File: config.mk
export PLATFORM = ihp-sg13g2
export DESIGN_NAME = int_seq_flat
export DESIGN_NICKNAME = d
export VERILOG_FILES = /design/src/rtl/int_seq_if.sv /design/src/rtl/int_seq.sv /design/src/flat_wrapper.sv
export SDC_FILE = /design/constraint.sdc
export NUM_CORES = 1
export LEC_CHECK = 0
export BUFFER_PORTS_ARGS = -buffer_cell sg13g2_buf_2
export CAP_MARGIN = 0
export CORE_UTILIZATION = 50
export CTS_BUF_LIST = sg13g2_buf_8
export CTS_CLUSTER_DIAMETER = 50
export DETAILED_ROUTE_END_ITERATION = 12
export MAX_ROUTING_LAYER = Metal4
export PLACE_DENSITY = 0.75
export SYNTH_ARGS = -nofsm -noshare
export SYNTH_HDL_FRONTEND = slang
export SYNTH_SLANG_ARGS = --single-unit
File: constraint.sdc
create_clock -name clk -period 6.51 [get_ports clk]
set_input_delay 0.651 -clock clk [delete_from_list [all_inputs] [get_ports clk]]
set_output_delay 0.651 -clock clk [all_outputs]
set_load 0.005 [all_outputs]
File: src/rtl/int_seq_if.sv
// -----------------------------------------------------------------------------
// int_seq_if : bus bundle between the interrupt sequencer and its neighbours.
//   IRQ_SRC  [7:0]  raw asynchronous peripheral interrupt lines
//   IRQ_REQ         request to the core (registered in the sequencer)
//   IRQ_VEC  [23:0] vector address, stable while IRQ_REQ=1
//   IRQ_CODE [2:0]  source number being requested
//   IRQ_ACK         one-cycle acknowledge from the core
//   WB_*            8-bit Wishbone slave (zero wait state, WB_ACKo tied 1)
// The master modport is the system side (core + bus master + sources).
// The slave modport is the sequencer itself.
// -----------------------------------------------------------------------------
interface int_seq_if;
  logic [7:0]  IRQ_SRC;
  logic        IRQ_REQ;
  logic [23:0] IRQ_VEC;
  logic [2:0]  IRQ_CODE;
  logic        IRQ_ACK;
  logic [2:0]  WB_ADRi;
  logic [7:0]  WB_DATi;
  logic [7:0]  WB_DATo;
  logic        WB_WEi;
  logic        WB_CYCi;
  logic        WB_STBi;
  logic        WB_ACKo;

  modport master (
    output IRQ_SRC, IRQ_ACK, WB_ADRi, WB_DATi, WB_WEi, WB_CYCi, WB_STBi,
    input  IRQ_REQ, IRQ_VEC, IRQ_CODE, WB_DATo, WB_ACKo
  );

  modport slave (
    input  IRQ_SRC, IRQ_ACK, WB_ADRi, WB_DATi, WB_WEi, WB_CYCi, WB_STBi,
    output IRQ_REQ, IRQ_VEC, IRQ_CODE, WB_DATo, WB_ACKo
  );
endinterface

File: src/rtl/int_seq.sv
// -----------------------------------------------------------------------------
// int_seq : interrupt sequencer for the LS1u core.
// Tracks pending and in-service sources, nests by priority (highest index
// wins), and presents one vector at a time to the core with a req/ack
// handshake. Configuration and end-of-interrupt go through an 8-bit Wishbone
// slave.
//   clk  : system clock
//   rst  : asynchronous active-high reset
//   bus  : int_seq_if.slave (IRQ_SRC/REQ/VEC/CODE/ACK and WB_* signals)
// Register map (WB_ADRi):
//   0 CTRL  {EN, 5'b0, VSIZ[1:0]}
//   1..3    VBASE[7:0] / [15:8] / [23:16]
//   4 MASK  1 = source enabled
//   5 TRIG  1 = edge, 0 = level
//   6 PEND  read pending, write-1-clears edge-pending bits
//   7 ISR   read in-service, any write = EOI (clears highest set ISR bit)
// -----------------------------------------------------------------------------
module int_seq #(
  parameter int NSRC        = 8,
  parameter int SYNC_STAGES = 2
) (
  input  logic clk,
  input  logic rst,
  int_seq_if.slave bus
);

  typedef enum logic {IDLE, REQ} state_t;

  state_t            state_q, state_d;
  logic              irqReq_q, irqReq_d;
  logic [23:0]       irqVec_q, irqVec_d;
  logic [2:0]        irqCode_q, irqCode_d;

  logic              en_q;
  logic [1:0]        vsiz_q;
  logic [23:0]       vbase_q;
  logic [NSRC-1:0]   mask_q;
  logic [NSRC-1:0]   trig_q;
  logic [NSRC-1:0]   pend_q, pend_d;
  logic [NSRC-1:0]   isr_q, isr_d;

  logic [NSRC-1:0]   sync_q [SYNC_STAGES];
  logic [NSRC-1:0]   hist_q;

  logic [NSRC-1:0]   syncOut;
  logic [NSRC-1:0]   rise;
  logic [NSRC-1:0]   eligible;
  logic [2:0]        winner;
  logic [2:0]        isrTop;
  logic              accept;
  logic              wbWrite;
  logic [NSRC-1:0]   w1cMask;
  logic [NSRC-1:0]   eoiClr;
  logic [NSRC-1:0]   ackSet;
  logic [2:0]        shAmt;
  logic [7:0]        rdData;

  // Index of the highest set bit; 0 when nothing is set (callers qualify).
  function automatic logic [2:0] highestIdx(input logic [NSRC-1:0] v);
    logic [2:0] idx;
    idx = 3'd0;
    for (int i = 0; i < NSRC; i++) begin
      if (v[i]) idx = 3'(i);
    end
    return idx;
  endfunction

  // Source synchronizer chain plus one history stage for edge detection.
  always_ff @(posedge clk or posedge rst) begin
    if (rst) begin
      for (int s = 0; s < SYNC_STAGES; s++) sync_q[s] <= '0;
      hist_q <= '0;
    end else begin
      sync_q[0] <= bus.IRQ_SRC;
      for (int s = 1; s < SYNC_STAGES; s++) sync_q[s] <= sync_q[s-1];
      hist_q <= sync_q[SYNC_STAGES-1];
    end
  end

  assign syncOut  = sync_q[SYNC_STAGES-1];
  assign rise     = syncOut & ~hist_q;
  assign wbWrite  = bus.WB_CYCi & bus.WB_STBi & bus.WB_WEi;
  assign eligible = pend_q & mask_q;
  assign winner   = highestIdx(eligible);
  assign isrTop   = highestIdx(isr_q);

  // A new request must outrank everything already in service.
  assign accept = en_q && (|eligible) && ((isr_q == '0) || (winner > isrTop));

  assign w1cMask = (wbWrite && bus.WB_ADRi == 3'd6) ? bus.WB_DATi : '0;

  // EOI acts on the ISR as it stood before any same-cycle ACK.
  assign eoiClr = (wbWrite && bus.WB_ADRi == 3'd7 && (|isr_q))
                  ? (NSRC'(1) << isrTop) : '0;

  assign shAmt = 3'd2 + {1'b0, vsiz_q};

  // Configuration registers; PEND and ISR are handled with the FSM state.
  always_ff @(posedge clk or posedge rst) begin
    if (rst) begin
      en_q    <= 1'b0;
      vsiz_q  <= 2'd0;
      vbase_q <= '0;
      mask_q  <= '0;
      trig_q  <= '0;
    end else if (wbWrite) begin
      case (bus.WB_ADRi)
        3'd0: begin
          en_q   <= bus.WB_DATi[7];
          vsiz_q <= bus.WB_DATi[1:0];
        end
        3'd1: vbase_q[7:0]   <= bus.WB_DATi;
        3'd2: vbase_q[15:8]  <= bus.WB_DATi;
        3'd3: vbase_q[23:16] <= bus.WB_DATi;
        3'd4: mask_q         <= bus.WB_DATi;
        3'd5: trig_q         <= bus.WB_DATi;
        default: ;
      endcase
    end
  end

  // Request FSM. Withdrawal only happens when no ACK arrives that cycle.
  always_comb begin
    state_d   = state_q;
    irqReq_d  = irqReq_q;
    irqVec_d  = irqVec_q;
    irqCode_d = irqCode_q;
    ackSet    = '0;
    case (state_q)
      IDLE: begin
        if (accept) begin
          irqCode_d = winner;
          irqVec_d  = vbase_q + (24'(winner) << shAmt);
          irqReq_d  = 1'b1;
          state_d   = REQ;
        end
      end
      REQ: begin
        if (bus.IRQ_ACK) begin
          irqReq_d = 1'b0;
          ackSet   = NSRC'(1) << irqCode_q;
          state_d  = IDLE;
        end else if (!(pend_q[irqCode_q] && mask_q[irqCode_q] && en_q)) begin
          irqReq_d = 1'b0;
          state_d  = IDLE;
        end
      end
      default: state_d = IDLE;
    endcase
  end

  // Edge bits: clears first, so a same-cycle rising edge wins.
  // Level bits simply follow the synchronized line.
  always_comb begin
    pend_d = (trig_q & ((pend_q & ~(w1cMask | ackSet)) | rise))
           | (~trig_q & syncOut);
    isr_d  = (isr_q & ~eoiClr) | ackSet;
  end

  always_ff @(posedge clk or posedge rst) begin
    if (rst) begin
      state_q   <= IDLE;
      irqReq_q  <= 1'b0;
      irqVec_q  <= '0;
      irqCode_q <= '0;
      pend_q    <= '0;
      isr_q     <= '0;
    end else begin
      state_q   <= state_d;
      irqReq_q  <= irqReq_d;
      irqVec_q  <= irqVec_d;
      irqCode_q <= irqCode_d;
      pend_q    <= pend_d;
      isr_q     <= isr_d;
    end
  end

  always_comb begin
    rdData = '0;
    case (bus.WB_ADRi)
      3'd0: rdData = {en_q, 5'b0, vsiz_q};
      3'd1: rdData = vbase_q[7:0];
      3'd2: rdData = vbase_q[15:8];
      3'd3: rdData = vbase_q[23:16];
      3'd4: rdData = mask_q;
      3'd5: rdData = trig_q;
      3'd6: rdData = pend_q;
      3'd7: rdData = isr_q;
      default: rdData = '0;
    endcase
  end

  assign bus.WB_DATo  = rdData;
  assign bus.WB_ACKo  = 1'b1;
  assign bus.IRQ_REQ  = irqReq_q;
  assign bus.IRQ_VEC  = irqVec_q;
  assign bus.IRQ_CODE = irqCode_q;

endmodule
File: src/flat_wrapper.sv
// flat-port wrapper written by rule: the top's interface ports become plain ports
module int_seq_flat 
#(
  parameter int NSRC        = 8,
  parameter int SYNC_STAGES = 2
)
  (clk, rst, bus_IRQ_SRC, bus_IRQ_ACK, bus_WB_ADRi, bus_WB_DATi, bus_WB_WEi, bus_WB_CYCi, bus_WB_STBi, bus_IRQ_REQ, bus_IRQ_VEC, bus_IRQ_CODE, bus_WB_DATo, bus_WB_ACKo);
  int_seq_if bus_i ();
  input  logic clk;
  input  logic rst;
  input wire logic [$bits(bus_i.IRQ_SRC)-1:0] bus_IRQ_SRC;
  input wire logic [$bits(bus_i.IRQ_ACK)-1:0] bus_IRQ_ACK;
  input wire logic [$bits(bus_i.WB_ADRi)-1:0] bus_WB_ADRi;
  input wire logic [$bits(bus_i.WB_DATi)-1:0] bus_WB_DATi;
  input wire logic [$bits(bus_i.WB_WEi)-1:0] bus_WB_WEi;
  input wire logic [$bits(bus_i.WB_CYCi)-1:0] bus_WB_CYCi;
  input wire logic [$bits(bus_i.WB_STBi)-1:0] bus_WB_STBi;
  output wire logic [$bits(bus_i.IRQ_REQ)-1:0] bus_IRQ_REQ;
  output wire logic [$bits(bus_i.IRQ_VEC)-1:0] bus_IRQ_VEC;
  output wire logic [$bits(bus_i.IRQ_CODE)-1:0] bus_IRQ_CODE;
  output wire logic [$bits(bus_i.WB_DATo)-1:0] bus_WB_DATo;
  output wire logic [$bits(bus_i.WB_ACKo)-1:0] bus_WB_ACKo;
  assign bus_i.IRQ_SRC = bus_IRQ_SRC;
  assign bus_i.IRQ_ACK = bus_IRQ_ACK;
  assign bus_i.WB_ADRi = bus_WB_ADRi;
  assign bus_i.WB_DATi = bus_WB_DATi;
  assign bus_i.WB_WEi = bus_WB_WEi;
  assign bus_i.WB_CYCi = bus_WB_CYCi;
  assign bus_i.WB_STBi = bus_WB_STBi;
  assign bus_IRQ_REQ = bus_i.IRQ_REQ;
  assign bus_IRQ_VEC = bus_i.IRQ_VEC;
  assign bus_IRQ_CODE = bus_i.IRQ_CODE;
  assign bus_WB_DATo = bus_i.WB_DATo;
  assign bus_WB_ACKo = bus_i.WB_ACKo;
  int_seq #(.NSRC(NSRC), .SYNC_STAGES(SYNC_STAGES)) u_core (.clk(clk), .rst(rst), .bus(bus_i));
endmodule
==> results.json, run 1 <==
{
  "required_ns": 5.86,
  "fin_skew_ns": 0.00455,
  "cts_tree": "built",
  "clkLatencyLatePin_ns": 0.23,
  "p_per_area_nw_per_um2": 190,
  "tightestPinTransition_ns": 0.836,
  "min_period_ns": 2.60,
  "drive_gt1_share_pct": 13.3,
  "tapcell.inserted": 0,
  "r2r_cells": 16,
  "hold_viol_final": 0,
  "startpoint": "bus_WB_ADRi[1]",
  "via_per_inst": 6.93,
  "synth_ff_type": "dfrbpq_1",
  "status": "finished, violations left",
  "die_x_um": 179,
  "yosysWarnings": 1,
  "critPathKind": "in -> out",
  "crit_slowest_cell": "buf_1",
  "numPortBuffers": 60,
  "drc": 0,
  "antenna_found_initial": 0,
  "synthToLayoutAreaGrowth_pct": 7.89,
  "worstSetupEndpointType": "primary output",
  "syn_area_per_cell_um2": 18.2,
  "r2r_slack_ns": 3.96,
  "grt_max_degree": 17,
  "synth.distinct_cells": 34,
  "vias": 4499,
  "fin_ws_ns": 3.91,
  "rows": 37,
  "design.die.area_um2": 32000,
  "dpl_worst_slack_ns": 3.96,
  "gp_congestion": 0.650,
  "synth_nets": 593,
  "htree_levels": 4,
  "firstDrtPassIters": 5,
  "max_freq_mhz": 385,
  "drtIter0Drc": 294,
  "yosys.cell_count.top_type": "dfrbpq_1",
  "yosysTopAreaCellShare_pct": 52.9,
  "setup-violations-final": 0,
  "fin_cells": 649,
  "crit_chain": "buf_2 -> buf_1 -> buf_1 -> buf_1 -> mux4_1 -> mux2_1 -> buf_2",
  "arrival_ns": 1.95,
  "post_cts.repair.setup_buffers": 0,
  "ios": 62,
  "routed_wl_um": 20200,
  "fin_crit_sh_pct": 39.9,
  "cp.depth": 7,
  "yosysTopAreaCell": "dfrbpq_1",
  "startpoint_type": "input pin",
  "r2r_end": "u_core.bus.IRQ_VEC[19]",
  "start_util_pct": 51.6,
  "drv_fanout": 1,
  "maxCapViolations": 0,
  "cts.sinks": 112,
  "grt_pass1_vias": 4620,
  "grt_pass1_wl_um": 31700,
  "peakVddDrop_mv": 1.85,
  "place_area_um2": 10800,
  "cp_num_buf_inv": 5,
  "diodes": 0,
  "numCtsBuffers": 17,
  "clk_pin_slew_worst_paths_ns": 0.04,
  "syn_inst": 568,
  "cp_top_family": "buffers and inverters",
  "drv_slew": 0,
  "placedCellCount": 632,
  "setup_tns_ns": 0,
  "fin_util_pct": 55.7,
  "p_leak_nw": 617,
  "wire_per_inst_um": 31.2,
  "cp_common_cell": "buf_1",
  "fin_nets": 676,
  "place_hpwl_um": 15900,
  "maxSlewHeadroom_pct": 66.7,
  "final_cell_area_um2": 11200,
  "syn_area_um2": 10400,
  "ys_top_cells_by_area": "dfrbpq_1 (53%), mux2_1 (8.2%), nand2_1 (4.3%), a21oi_1 (3.7%), xnor2_1 (3.6%)",
  "cp_max_fo": 8,
  "die_h_um": 179,
  "cts-root-buf": "buf_8",
  "core-area_um2": 20100,
  "ys_seq_elements": 112,
  "rsz0062_at_grt": "no",
  "cpPeakStageDelay_ns": 0.31,
  "min_path_type": "reg -> reg",
  "gr-total-overflow": 0,
  "ctsResizeCount": 0,
  "grt_usage_pct": 12.1,
  "seq_area_frac_synth_pct": 52.9,
  "synth_common_cells": "dfrbpq_1 (112), nand2_1 (61), mux2_1 (47), nor2_1 (47), a21oi_1 (42)",
  "ctsHoldBuffers": 0,
  "endpoint": "bus_WB_DATo[7]",
  "drtAntennaViolNets": 0,
  "failed_checks": "fanout limit",
  "rr_startpoint": "u_core.mask_q[1]",
  "cts_max_path_buffers": 2
}
[sequential cells by signal, indices dropped and copies added, names as in the netlist]
register and count:
u_core.bus.IRQ_VEC 24, u_core.vbase_q 24, u_core.hist_q 8, u_core.isr_q 8, u_core.mask_q 8, u_core.pend_q 8, u_core.syncOut 8, u_core.sync_q 8
u_core.trig_q 8, u_core.bus.IRQ_CODE 3, u_core.vsiz_q 2, u_core.bus.IRQ_REQ 1, u_core.en_q 1, u_core.state_q 1
[cell type report]
class / instances / area (um2)
tie cells: 1 / 7.26
fillers: 1073 / 8890
inverters: 26 / 143
multi-input cells: 391 / 4300
clock buffers: 17 / 401
repair buffers: 102 / 849
flip-flops and latches: 112 / 5490
[power breakdown]
group          internal (mW)  switching (mW)  total [mW]
Clock                  0.191           0.163       0.354
Combinational          0.244           0.266       0.511
Sequential              1.16           0.104        1.26
Total                   1.59           0.533        2.13
[cell usage in the layout, fill, tap and decap left out, types with 5 or more instances in the layout]
cell type / instances
a21o_1: 15
a21oi_1: 42
a221oi_1: 9
a22oi_1: 18
and2_1: 10
buf_1: 42
buf_2: 60
buf_8: 17
dfrbpq_1: 112
inv_1: 25
mux2_1: 47
mux4_1: 5
nand2_1: 61
nand2b_1: 5
nand3_1: 17
nor2_1: 47
nor2b_1: 7
nor3_1: 14
nor4_1: 9
o21ai_1: 39
xnor2_1: 26
[kinds of logic after synthesis]
| family | count (synthesis) | share of synthesized area [%] |
|---|---|---|
| other | 1 | 0.0700 |
| and+or+nand+nor | 189 | 15.5 |
| muxes | 52 | 10.1 |
| AOI/OAI and AO/OA | 124 | 12.2 |
| DFF | 112 | 52.9 |
| xor gates and xnor gates | 26 | 3.64 |
| buffers and inverters | 64 | 5.55 |
[routing by layer]
metal	vias to the layer above	wire [um]	share of wire (%)	global-route usage [%]
Metal5	-	0	0	-
Metal4	0	1050	5.2	0.689
Metal3	162	8990	44	13.7
Metal2	2106	10200	50	21.5
Metal1	2231	-	-	-
[through the flow]
step	power, mW	hold slack [ns]
6_report	2.13	0.193
4_1_cts	2.13	0.195
3_3_place_gp	1.76	0.185
5_1_grt	2.23	0.196
3_5_place_dp	1.78	0.184
2_1_floorplan	1.63	0.184
[how the worst min path moves through the flow]
stage / startpoint / endpoint / slack, ns / depth (start not counted)
after floorplan: u_core.sync_q[8] / u_core.syncOut[0] / 0.18 / 0
after global placement: u_core.sync_q[15] / u_core.syncOut[7] / 0.19 / 0
after detailed placement: u_core.sync_q[13] / u_core.syncOut[5] / 0.18 / 0
after CTS: u_core.sync_q[15] / u_core.syncOut[7] / 0.20 / 0
after global routing: u_core.sync_q[8] / u_core.syncOut[0] / 0.20 / 0
final: u_core.sync_q[9] / u_core.syncOut[1] / 0.19 / 0
(Power assumes the default switching activity.)
==> run 2, diff against run 1 <==
--- a/config.mk
+++ b/config.mk
@@ -5,6 +5,7 @@
 export SDC_FILE = /design/constraint.sdc
 export NUM_CORES = 1
 export LEC_CHECK = 0
+export ABC_AREA = 1
 export BUFFER_PORTS_ARGS = -buffer_cell sg13g2_buf_2
 export CAP_MARGIN = 0
 export CORE_UTILIZATION = 50
@@ -12,7 +13,7 @@
 export CTS_CLUSTER_DIAMETER = 50
 export DETAILED_ROUTE_END_ITERATION = 12
 export MAX_ROUTING_LAYER = Metal4
-export PLACE_DENSITY = 0.75
+export PLACE_DENSITY = 0.76
 export SYNTH_ARGS = -nofsm -noshare
 export SYNTH_HDL_FRONTEND = slang
 export SYNTH_SLANG_ARGS = --single-unit
==> constraint.sdc (replaced) <==
create_clock -name clk -period 2.6 [get_ports clk]
set_input_delay 0.26 -clock clk [delete_from_list [all_inputs] [get_ports clk]]
set_output_delay 0.26 -clock clk [all_outputs]
set_load 0.005 [all_outputs]
==> run 2 against run 1 <==
The flow still finishes with violations (fanout limit). Synthesized cell count increased by 5.5%. Sequential cell count unchanged. Design area decreased by 1.8%. Combinational power increased by 51%. Sequential power increased by 130%. Wire length decreased by 1.9%. Cell count increased by 13%. Clock power increased by 150%. Die area decreased by 5.9%. Highest routed layer unchanged.
==> results.json, run 2 <==
{
  "status": "finished, violations left",
  "failed_checks": "fanout limit",
  "p_leak_nw": 548,
  "metal3_length_um": 8230,
  "drv_fanout": 1,
  "setup_tns_ns": 0,
  "synth.distinct_cells": 30,
  "crit_chain": "nand2_1 -> nand2_1 -> nand2_2 -> nand2_2 -> nand2_2 -> nand3_1 -> nor2_2 -> a21oi_2 -> o21ai_1 -> nand2_2 -> nand2_2 -> nand2_2 -> nand3_1 -> nand4_1 -> nor3_2 -> nand4_1 -> nor3_2 -> nand4_1 -> nor3_2 -> nand2_1 -> nand2_1 -> nand3_1 -> nand2_1",
  "drv_slew": 0,
  "fin_crit_sh_pct": 99.8,
  "cp_num_buf_inv": 0,
  "syn_area_per_cell_um2": 16.0,
  "peakVddDrop_mv": 3.70,
  "antenna_found_initial": 0,
  "min_period_ns": 2.59,
  "max_freq_mhz": 386,
  "cts.sinks": 112,
  "yosysTopAreaCellShare_pct": 57.1,
  "cts-root-buf": "buf_8",
  "placedCellCount": 689,
  "grt_max_degree": 17,
  "rr_startpoint": "u_core.mask_q[2]",
  "maxSlewHeadroom_pct": 85.5,
  "yosys.cell_count.top_type": "nand2_1",
  "r2r_cells": 23,
  "place_hpwl_um": 15300,
  "wl_metal4_um": 1750,
  "maxCapViolations": 0,
  "cp_max_fo": 4,
  "dpl_worst_slack_ns": 0.0423,
  "grt_pass1_vias": 4519,
  "ys_seq_elements": 112,
  "cp.depth": 23,
  "cts_max_path_buffers": 2,
  "firstDrtPassIters": 5,
  "hold_path_depth": 1,
  "clk_pin_slew_worst_paths_ns": 0.03,
  "start_util_pct": 51.1,
  "startpoint_type": "flip-flop",
  "yosysTopAreaCell": "dfrbpq_1",
  "rsz0062_at_grt": "yes",
  "nFillCells": 1002,
  "hold_viol_final": 0,
  "cpPeakStageDelay_ns": 0.22,
  "fin_cells": 731,
  "ys_top_cells_by_area": "dfrbpq_1 (57%), nand2_1 (11%), o21ai_1 (6.4%), a22oi_1 (3.6%), inv_1 (3.6%)",
  "worstSetupEndpointType": "flip-flop",
  "numPortBuffers": 60,
  "tightestPinTransition_ns": 0.364,
  "drc": 0,
  "mostFrequentLayoutCells": "nand2_1 (142), dfrbpq_1 (102), buf_1 (69)",
  "diodes": 0,
  "cp_top_family": "simple AND/OR/NAND/NOR gates",
  "p_seq_share_pct": 64.1,
  "min_path_type": "in -> reg",
  "place_area_um2": 10400,
  "fin_nets": 758,
  "numCtsBuffers": 17,
  "core-area_um2": 18800,
  "synth_ff_type": "dfrbpq_1",
  "vias": 4789,
  "syn_area_um2": 9610,
  "gp_congestion": 0.609,
  "grt_usage_pct": 12.2,
  "setup-violations-final": 0,
  "crit_slowest_cell": "nand4_1",
  "synthToLayoutAreaGrowth_pct": 14.3,
  "layout_commonest_cell": "nand2_1",
  "internal-power_mw": 3.56,
  "wire_per_inst_um": 27.1,
  "fin_hold_ws_ns": 0.115,
  "wl_metal2_um": 9850,
  "design.die.area_um2": 30200,
  "r2r_end": "u_core.bus.IRQ_VEC[23]",
  "drtAntennaViolNets": 0,
  "htree_levels": 4,
  "synth_common_cells": "nand2_1 (146), dfrbpq_1 (112), o21ai_1 (68)",
  "die_h_um": 174,
  "fin_ws_ns": 0.00597,
  "r2r_slack_ns": 0.006,
  "grt_pass1_wl_um": 30700,
  "clkLatencyLatePin_ns": 0.23,
  "drtIter0Drc": 342,
  "netSwitchingPower_mw": 1.01,
  "p_total_mw": 4.58,
  "ios": 62,
  "synth_nets": 624,
  "fin_util_pct": 58.4,
  "cp_common_cell": "nand2_2",
  "arrival_ns": 2.71,
  "p_per_area_nw_per_um2": 416,
  "final_cell_area_um2": 11000,
  "die_x_um": 174,
  "via_per_inst": 6.55,
  "clkPwrFrac_pct": 19.0,
  "syn_inst": 599,
  "combPwrFrac_pct": 16.9,
  "hold_start": "bus_IRQ_SRC[0]",
  "drive_gt1_share_pct": 16.3,
  "fin_skew_ns": 0.00554,
  "required_ns": 2.72,
  "gr-total-overflow": 0,
  "tapcell.inserted": 0,
  "swShare_pct": 22.2,
  "critPathKind": "reg -> reg",
  "hold_end": "u_core.sync_q[8]",
  "rows": 36,
  "cts_tree": "built",
  "yosysWarnings": 1,
  "routed_wl_um": 19800,
  "seq_area_frac_synth_pct": 57.1
}
[run 2: cell count changes in the layout (fill, tap and decap cells not counted), sizes merged, moves of 10 or more]
cell,change
mux2,-45
buf,+27
a21oi,-23
xnor2,-16
a22oi,+14
nand4,+18
nor4,-10
inv,+40
a21o,-13
nor2,-13
o21ai,+29
nand2,+99
[run 2: cells by family after synthesis]
family	after synthesis	synth area share [%]
multiplexers	2	0.378
AND/OR/NAND/NOR	267	22.9
AO/OA/AOI/OAI	122	12.3
XOR/XNOR	15	2.27
other	1	0.0755
flip-flops	112	57.1
buffers and inverters	80	5.02
[run 2: worst register-to-register path, delay by kind of cell, from the launching register on]
kind | cells | stage delay [ns]
AO/OA/AOI/OAI | 2 | 0.25
flip-flops | 1 | 0.21
AND/OR/NAND/NOR | 21 | 2.03
[run 2: how the worst max path moves through the flow]
stage	start	end	slack [ns]
floorplan	rst	u_core.bus.IRQ_CODE[0]	0.21
global placement	u_core.pend_q[6]	u_core.bus.IRQ_VEC[23]	0.22
detailed placement	u_core.pend_q[6]	u_core.bus.IRQ_VEC[23]	0.04
CTS	u_core.pend_q[6]	u_core.bus.IRQ_VEC[23]	0.03
global route	u_core.mask_q[2]	u_core.bus.IRQ_VEC[23]	-0.15
finish	u_core.mask_q[2]	u_core.bus.IRQ_VEC[23]	0.006
[run 2: cell type report]
type / instances / area, um2 / area share (%)
clock buffers: 17 / 401 / 3.65
inverters: 66 / 368 / 3.35
multi-input cells: 406 / 3660 / 33.3
flip-flops and latches: 112 / 5500 / 50.1
tie cells: 1 / 7.26 / 0.0661
repair buffers: 129 / 1050 / 9.51
[run 2: per-layer routing]
metal / global-route usage [%] / part of all wire [%]
Metal5: - / 0
Metal2: 23.0 / 50
Metal3: 12.9 / 42
Metal4: 0.552 / 8.8
[run 2: power groups by stage]
stage / combinational (mW) / clock [mW] / sequential, mW
3_3_place_gp: 0.702 / 0 / 2.94
2_1_floorplan: 0.441 / 0 / 2.90
5_1_grt: 0.855 / 0.938 / 2.96
4_1_cts: 0.726 / 0.886 / 2.93
6_report: 0.772 / 0.870 / 2.93
3_5_place_dp: 0.722 / 0 / 2.95
[run 2: repair_timing]
item	in CTS	in global routing
setup buffers	0	25
endpoints found under the hold margin	0	0
hold buffers	0	0
resized for setup	0	17
setup endpoints to repair	0	6
==> run 3, diff against run 2 <==
--- a/config.mk
+++ b/config.mk
@@ -9,7 +9,6 @@
 export BUFFER_PORTS_ARGS = -buffer_cell sg13g2_buf_2
 export CAP_MARGIN = 0
 export CORE_UTILIZATION = 50
-export CTS_BUF_LIST = sg13g2_buf_8
 export CTS_CLUSTER_DIAMETER = 50
 export DETAILED_ROUTE_END_ITERATION = 12
 export MAX_ROUTING_LAYER = Metal4
==> run 3 against run 2 <==
The run still ends with fanout limit unresolved. Clock-buffer cell count did not move. Core utilization rose by 0.65 points. Non-clock buffer count rose by 8. Sequential cell count did not move. Design area rose by 1.1%. Wire length rose by 0.20%. Worst hold slack improved by 0.029 ns. Clock power fell by 1%. Critical path type unchanged.
==> results.json, run 3 (synthesis results as in run 2) <==
{
  "status": "finished, violations left",
  "failed_checks": "fanout limit",
  "fin_skew_ns": 0.00608,
  "mostFrequentLayoutCells": "nand2_1 (142), dfrbpq_1 (102), buf_1 (69)",
  "cpPeakStageDelay_ns": 0.22,
  "clk_pin_slew_worst_paths_ns": 0.04,
  "cts_max_path_buffers": 2,
  "p_leak_nw": 543,
  "drv_slew": 0,
  "clkLatencyLatePin_ns": 0.34,
  "required_ns": 2.83,
  "cts.sinks": 112,
  "cp_num_buf_inv": 0,
  "wire_per_inst_um": 26.9,
  "synthToLayoutAreaGrowth_pct": 15.6,
  "crit_slowest_cell": "nand4_1",
  "grt_pass1_vias": 4565,
  "antenna_found_initial": 0,
  "place_hpwl_um": 15300,
  "grt_max_degree": 17,
  "cts_tree": "built",
  "p_per_area_nw_per_um2": 412,
  "tapcell.inserted": 0,
  "tightestPinTransition_ns": 0.365,
  "htree_levels": 4,
  "design.die.area_um2": 30200,
  "ios": 62,
  "peakVddDrop_mv": 3.71,
  "cp_common_cell": "nand2_2",
  "cts-root-buf": "buf_4",
  "core-area_um2": 18800,
  "place_area_um2": 10400,
  "numPortBuffers": 60,
  "maxCapViolations": 0,
  "drtAntennaViolNets": 0,
  "fin_crit_sh_pct": 99.4,
  "final_cell_area_um2": 11100,
  "die_x_um": 174,
  "firstDrtPassIters": 5,
  "drc": 0,
  "min_period_ns": 2.58,
  "max_freq_mhz": 387,
  "grt_pass1_wl_um": 30800,
  "rows": 36,
  "min_path_type": "in -> reg",
  "numCtsBuffers": 17,
  "rsz0062_at_grt": "yes",
  "vias": 4818,
  "gp_congestion": 0.609,
  "maxSlewHeadroom_pct": 85.5,
  "arrival_ns": 2.81,
  "fin_util_pct": 59.0,
  "critPathKind": "reg -> reg",
  "gr-total-overflow": 0,
  "start_util_pct": 51.1,
  "drtIter0Drc": 389,
  "routed_wl_um": 19900,
  "crit_chain": "nand2_2 -> nand2_2 -> nor2b_2 -> nand2_2 -> nand3_1 -> nand3_1 -> nor2_2 -> a21oi_2 -> o21ai_1 -> nand2_2 -> nand2_2 -> nand2_2 -> nand3_1 -> nand4_1 -> nor3_2 -> nand4_1 -> nor3_2 -> nand4_1 -> nor3_2 -> nand2_1 -> nand2_1 -> nand3_1 -> nand2_1",
  "drive_gt1_share_pct": 16.1,
  "die_h_um": 174,
  "layout_commonest_cell": "nand2_1",
  "startpoint_type": "flip-flop",
  "grt_usage_pct": 12.2,
  "setup-violations-final": 0,
  "cp_top_family": "simple AND/OR/NAND/NOR gates",
  "worstSetupEndpointType": "flip-flop",
  "cp_max_fo": 4,
  "hold_viol_final": 0,
  "via_per_inst": 6.52,
  "diodes": 0,
  "drv_fanout": 1,
  "fin_nets": 766
}
run 3: cell count changes in the layout (fill, tap and decap cells not counted):
| cell | previous run | this run |
|---|---|---|
| dlygate4sd3_1 | 0 | 8 |
| buf_4 | 0 | 1 |
| buf_8 | 17 | 16 |
run 3: path summary, 6_finish.rpt:
check                                       start                     end  slack [ns]  cells after the start
worst min-delay path               bus_WB_DATi[0]        u_core.pend_q[0]        0.14                      4
worst max register to register   u_core.pend_q[6]  u_core.bus.IRQ_VEC[23]        0.02                     23
worst min register to register  u_core.sync_q[15]       u_core.syncOut[7]        0.19                      0
worst max-delay path             u_core.pend_q[6]  u_core.bus.IRQ_VEC[23]        0.02                     23
min in group asynchronous                     rst        u_core.sync_q[8]        0.38                      3
max in group asynchronous                     rst         u_core.isr_q[4]        1.62                      5
run 3: worst register-to-register path, delay by kind of cell, from the launching register on:
family	cells	stage delay, ns
flip-flops	1	0.20
AND/OR/NAND/NOR	21	2.06
AO/OA/AOI/OAI	2	0.20
run 3: where the power goes:
part	switching (mW)	internal, mW
Combinational	0.442	0.339
Clock	0.396	0.465
Sequential	0.182	2.75
Total	1.02	3.55
run 3: area by class of cell:
type / instances / area (um2)
fillers: 994 / 7700
flip-flops and latches: 112 / 5500
multi-input cells: 406 / 3660
repair buffers: 137 / 1180
clock buffers: 17 / 392
inverters: 66 / 368
tie cells: 1 / 7.26
run 3: stage by stage:
stage          TNS [ns]  instances  setup slack [ns]  hold slack (ns)  total power, mW
2_1_floorplan         0        599             0.210            0.184             3.34
3_3_place_gp          0        689             0.218            0.185             3.64
3_5_place_dp          0        689            0.0423            0.184             3.67
4_1_cts               0        714            0.0317            0.118             4.54
5_1_grt          -0.298        739            -0.139            0.138             4.75
6_report              0        739            0.0167            0.144             4.57
run 3: repair_timing:
item                                   in CTS  in global routing
endpoints found under the hold margin       8                  0
gates resized for setup                     0                 17
setup endpoints to repair                   0                  6
setup buffers                               0                 25
hold buffers                                8                  0
run 3: routing by layer:
layer	vias up	global-route usage [%]	wire length, um
Metal1	2368	-	-
Metal2	2146	23.1	9880
Metal3	304	12.9	8230
Metal4	0	0.552	1760
Metal5	-	-	0
